===== src/rtl/wb_port_arbiter.sv =====
// Register-file write-port arbiter: memory loads win by default, and the ALU is
// forced through after MAX_WAIT consecutive refusals. The winner is registered onto wb_*.
module wb_port_arbiter #(
  parameter int WIDTH    = 16,
  parameter int MAX_WAIT = 3
) (
  input  logic             clk,
  input  logic             reset_n,
  input  logic             alu_req,
  input  logic [2:0]       alu_dest,
  input  logic [WIDTH-1:0] alu_data,
  output logic             alu_ack,
  input  logic             mem_req,
  input  logic [2:0]       mem_dest,
  input  logic [WIDTH-1:0] mem_data,
  output logic             mem_ack,
  output logic             wb_write,
  output logic             wb_vsel,
  output logic [2:0]       wb_writenum,
  output logic [WIDTH-1:0] wb_c,
  output logic [WIDTH-1:0] wb_mdata,
  output logic             alu_starved
);

  localparam logic [3:0] MAX_CNT = 4'(MAX_WAIT);

  logic [3:0] wait_cnt, wait_nxt;

  // Acks are forced low while reset is asserted so nothing is granted into a cleared pipe.
  always_comb begin
    alu_ack = reset_n & alu_req & (~mem_req | alu_starved);
    mem_ack = reset_n & mem_req & ~(alu_req & alu_starved);
  end

  always_comb begin
    wait_nxt = '0;
    if (alu_req && !alu_ack)
      wait_nxt = (wait_cnt == MAX_CNT) ? wait_cnt : wait_cnt + 4'd1;
  end

  // alu_starved is registered from the next count so it lines up with wait_cnt.
  always_ff @(posedge clk or negedge reset_n) begin
    if (!reset_n) begin
      wait_cnt    <= '0;
      alu_starved <= 1'b0;
    end else begin
      wait_cnt    <= wait_nxt;
      alu_starved <= (wait_nxt == MAX_CNT);
    end
  end

  always_ff @(posedge clk or negedge reset_n) begin
    if (!reset_n) begin
      wb_write    <= 1'b0;
      wb_vsel     <= 1'b0;
      wb_writenum <= '0;
      wb_c        <= '0;
      wb_mdata    <= '0;
    end else begin
      wb_write <= alu_ack | mem_ack;
      if (mem_ack) begin
        wb_vsel     <= 1'b1;
        wb_writenum <= mem_dest;
        wb_mdata    <= mem_data;
      end else if (alu_ack) begin
        wb_vsel     <= 1'b0;
        wb_writenum <= alu_dest;
        wb_c        <= alu_data;
      end
    end
  end

endmodule


===== config.mk =====
export PLATFORM = asap7
export DESIGN_NAME = wb_port_arbiter
export DESIGN_NICKNAME = d
export VERILOG_FILES = /design/src/rtl/wb_port_arbiter.sv
export SDC_FILE = /design/constraint.sdc
export NUM_CORES = 1
export LEC_CHECK = 0
export ABC_CLOCK_PERIOD_IN_PS = 250
export BUFFER_PORTS_ARGS = -buffer_cell BUFx2_ASAP7_75t_R
export CAP_MARGIN = 20
export CELL_PAD_IN_SITES_DETAIL_PLACEMENT = 1
export CELL_PAD_IN_SITES_GLOBAL_PLACEMENT = 2
export CORE_MARGIN = 1
export CORE_UTILIZATION = 32
export CORNER = TC
export CTS_CLUSTER_DIAMETER = 20
export CTS_CLUSTER_SIZE = 30
export DETAILED_ROUTE_END_ITERATION = 6
export HOLD_SLACK_MARGIN = 10.0
export PLACE_DENSITY = 0.77
export SLEW_MARGIN = 20
export SYNTH_ARGS = -nofsm -noshare
export SYNTH_HDL_FRONTEND = slang
export SYNTH_SLANG_ARGS = --single-unit

===== constraint.sdc =====
# times in ps, capacitances in fF
create_clock -name clk -period 250 [get_ports clk]
set_input_delay 50 -clock clk [delete_from_list [all_inputs] [get_ports clk]]
set_output_delay 50 -clock clk [all_outputs]
set_load 5 [all_outputs]

==> qor.csv <==
stage,metric,value,unit
routing,wirelength_m2,275,um
worst_setup_path,critical_path_required,200,ps
worst_setup_path,regToRegSetupSlack,10,ps
routing,first_iter_violations,58,
timing,period_minus_slack,266.1,ps
logic_synthesis,yosys-top-cells-area,"DFFASRHQNx1, OA211x2, INVx1",
worst_setup_path,r2r-end,wb_c[13]$_DFFE_PN0P_,
hold_path,worstHoldPathType,primary input to asynchronous set/reset pin,
global_routing,track_usage,6.436,%
global_routing,grtUsagem4,1.980,%
timing,fin_worst_skew,5.928,ps
routing,drt-pass1-iter-count,3,
pwr,seqPwrFrac,40.5,%
finish,area_growth,37.15,%
logic_synthesis,synth_area,29.95,um^2
cts,cts_tree,built,
pwr,p_int,311.8,uW
pwr,power_per_cell_area,12020,nW/um^2
place,place_congestion,0.5299,
logic_synthesis,ys.flop_type,DFFASRHQNx1,
die,die_w,11.67,um
pwr,p_comb_share,35.0,%
worst_setup_path,reg2regPathDepth,6,
pwr,power.leakage,28.08,nW
worst_setup_path,critPathLaunchType,register,
finish,diodes,0,
logic_synthesis,synth_cell_types,20,
timing,fin_tns_setup,-23.06,ps
pwr,p_clk_share,24.5,%
worst_setup_path,critPathCapture,alu_ack,
worst_setup_path,startpoint,alu_starved$_DFF_PN0_,
die,dieArea,136.3,um^2
logic_synthesis,synth_xor_area_share,0,%
worst_setup_path,path_max_fanout,3,
logic_synthesis,synth_simple_gate_area_share,9.153,%
routing,drc,0,
timing,fin_crit_sh,106.4,%
logic_synthesis,synth_top_area_share,53.16,%
status,violations,negative setup slack,
routing,via_per_inst,5.696,
cts,clk_pin_slew_worst_paths,42,ps
cts,cts_sinks,42,
logic_synthesis,synthCells,205,
routing,ant_nets,0,
place,place_area,39.29,um^2
logic_synthesis,synth_top_area_cell,DFFASRHQNx1,
logic_synthesis,synthAdderAreaFrac,0,%
logic_synthesis,synth_most_common_cell,INVx1,
run,max-cap-violations,0,
global_routing,grt_max_degree,30,
timing,worst_slew_pin_slew,83.57,ps
die,core_area,90.83,um^2
place,numPortBuffers,81,
worst_setup_path,critPathKind,register to output port,
place,dp.final_hpwl,530.2,um
routing,vias,2324,
routing,wl_m4,45,um
finish,finish.net_count,379,
timing,setup_viol,2,
timing,clock.fmax,3758,MHz
timing,timing.slew.headroom,73.88,%
logic_synthesis,synthTopCellsByCount,"INVx1, DFFASRHQNx1, OA211x2, AND4x1, AO21x2",
logic_synthesis,async_flop_share,100.0,%
logic_synthesis,synth_seq_cells,42,
logic_synthesis,ys_seq_area_share,53.16,%
timing,hold_violations,0,
pwr,peakVddDrop,3078,uV
die,die_h,11.67,um
cts,clock-root-buffer,BUFx2,
logic_synthesis,synth_compound_area_share,24.83,%
finish,fin_area,41.07,um^2
die,start_util,32.97,%
worst_setup_path,reg2reg_from,alu_starved$_DFF_PN0_,
finish,drive_above_1_share,45.27,%
timing,rsz0062_at_grt,yes,
cts,worstSkewPairLatency,55,ps
logic_synthesis,synth_area_per_cell,0.1461,um^2
routing,avgRoutedWirePerCell,1.723,um
global_routing,top_usage_layer,M2,
die,rows,35,
pwr,switching_power,181.9,uW
timing,timing.final.ws_setup,-16.07,ps
global_routing,grt_pass1_vias,2322,
pwr,switching_share,36.84,%
logic_synthesis,synth_comb_area_leader,compound AO/OA/AOI/OAI gates,
timing,drv_slew,0,
routing,wl_m3,331,um
worst_setup_path,cp.arrival,216,ps
cts,cts_max_level,2,
cts,numCtsBuffers,5,
status,status,"finished, violations left",
worst_setup_path,critPathCaptureType,output port,
cts,cts_buffer_depth,2,
die,num_io_pins,82,
global_routing,grt_pass1_wl,1.121,mm
logic_synthesis,ys_warn_count,1,
global_routing,m2_usage,14.29,%
finish,final_util,45.22,%
routing,drt_wl_total,703,um
global_routing,overflow,0,
global_routing,gr-usage-m3,12.54,%
[registers in the layout (all words and copies together) (netlist names)]
signal and cells:
wb_writenum 3, alu_starved 1, wb_c 16, wb_mdata 16, wb_vsel 1, wait_cnt 4
wb_write 1
[worst min path at each step]
| stage | to | slack, ps | cells after the start |
|---|---|---|---|
| floorplan | alu_starved$_DFF_PN0_ | 29 | 0 |
| global placement | wb_c[2]$_DFFE_PN0P_ | 58 | 1 |
| detailed placement | wb_mdata[14]$_DFFE_PN0P_ | 59 | 1 |
| CTS | wait_cnt[1]$_DFF_PN0_ | 19 | 3 |
| global route | wait_cnt[1]$_DFF_PN0_ | 16 | 3 |
| finish | wait_cnt[1]$_DFF_PN0_ | 19 | 3 |
[stage by stage]
step,total power [mW],instances,worst slack (ps),hold slack [ps]
3_5_place_dp,0.3766,392,21.23,58.65
3_3_place_gp,0.3757,392,23.94,57.88
6_report,0.4937,408,-16.07,18.72
4_1_cts,0.4977,407,-17.68,18.71
5_1_grt,0.5121,408,-25.73,16.25
2_1_floorplan,0.3218,246,12.83,28.84
[power by group through the flow]
stage	registers [mW]	clock network (mW)	logic (mW)
finish	0.200	0.121	0.173
global route	0.201	0.129	0.181
CTS	0.200	0.123	0.174
detailed placement	0.206	0	0.171
global placement	0.205	0	0.171
floorplan	0.204	0	0.118
[what timing repair did]
action / 4_1_cts / 5_1_grt
gates resized for setup: 10 / 0
cloned: 1 / 0
setup endpoints to repair: 3 / 3
hold buffers: 1 / 0
endpoints found under the hold margin: 11 / 0
pin swaps: 2 / 1
setup buffers: 5 / 1
[layout make-up]
class                      instances  area, um^2
clock buffer                       7      0.7727
clock inverter                     1     0.07290
fill                             647       49.76
inverter                          56       2.493
multi-input combinational         92       10.18
sequential                        42       15.92
tap                               70       2.041
tie                               42       1.837
timing repair buffer              98       7.757
[per-layer routing]
layer	vias up	part of all wire, %
M1	896	-
M2	1251	39
M7	-	0
M3	129	47
M5	0	7.1
M6	0	0
M4	48	6.4
[critical path: stages, from the launching register on]
cell         delay [ps]
DFFASRHQNx1          76
BUFx3                29
NAND2x2              14
NAND3x2              14
INVx2                10
BUFx6f               19
[cells by family (layout without fill, tap and decap cells)]
kind of cell           after synthesis  count (layout)
AOI/OAI and AO/OA                   67              67
buffers and inverters               70             162
DFF                                 42              42
other                                1              42
and+or+nand+nor                     25              25
[cell usage in the layout (no fill, tap or decap), types with 4 or more instances in the layout]
master and n:
TIEHIx1 42, OAI21x1 4, AND4x1 16, AO21x2 15, BUFx2 85, AO21x1 13
DFFASRHQNx1 42, BUFx6f 6, OA211x2 23, BUFx3 12, INVx1 54, AOI21x1 6
Note: power is estimated with default switching activity, not from simulation.
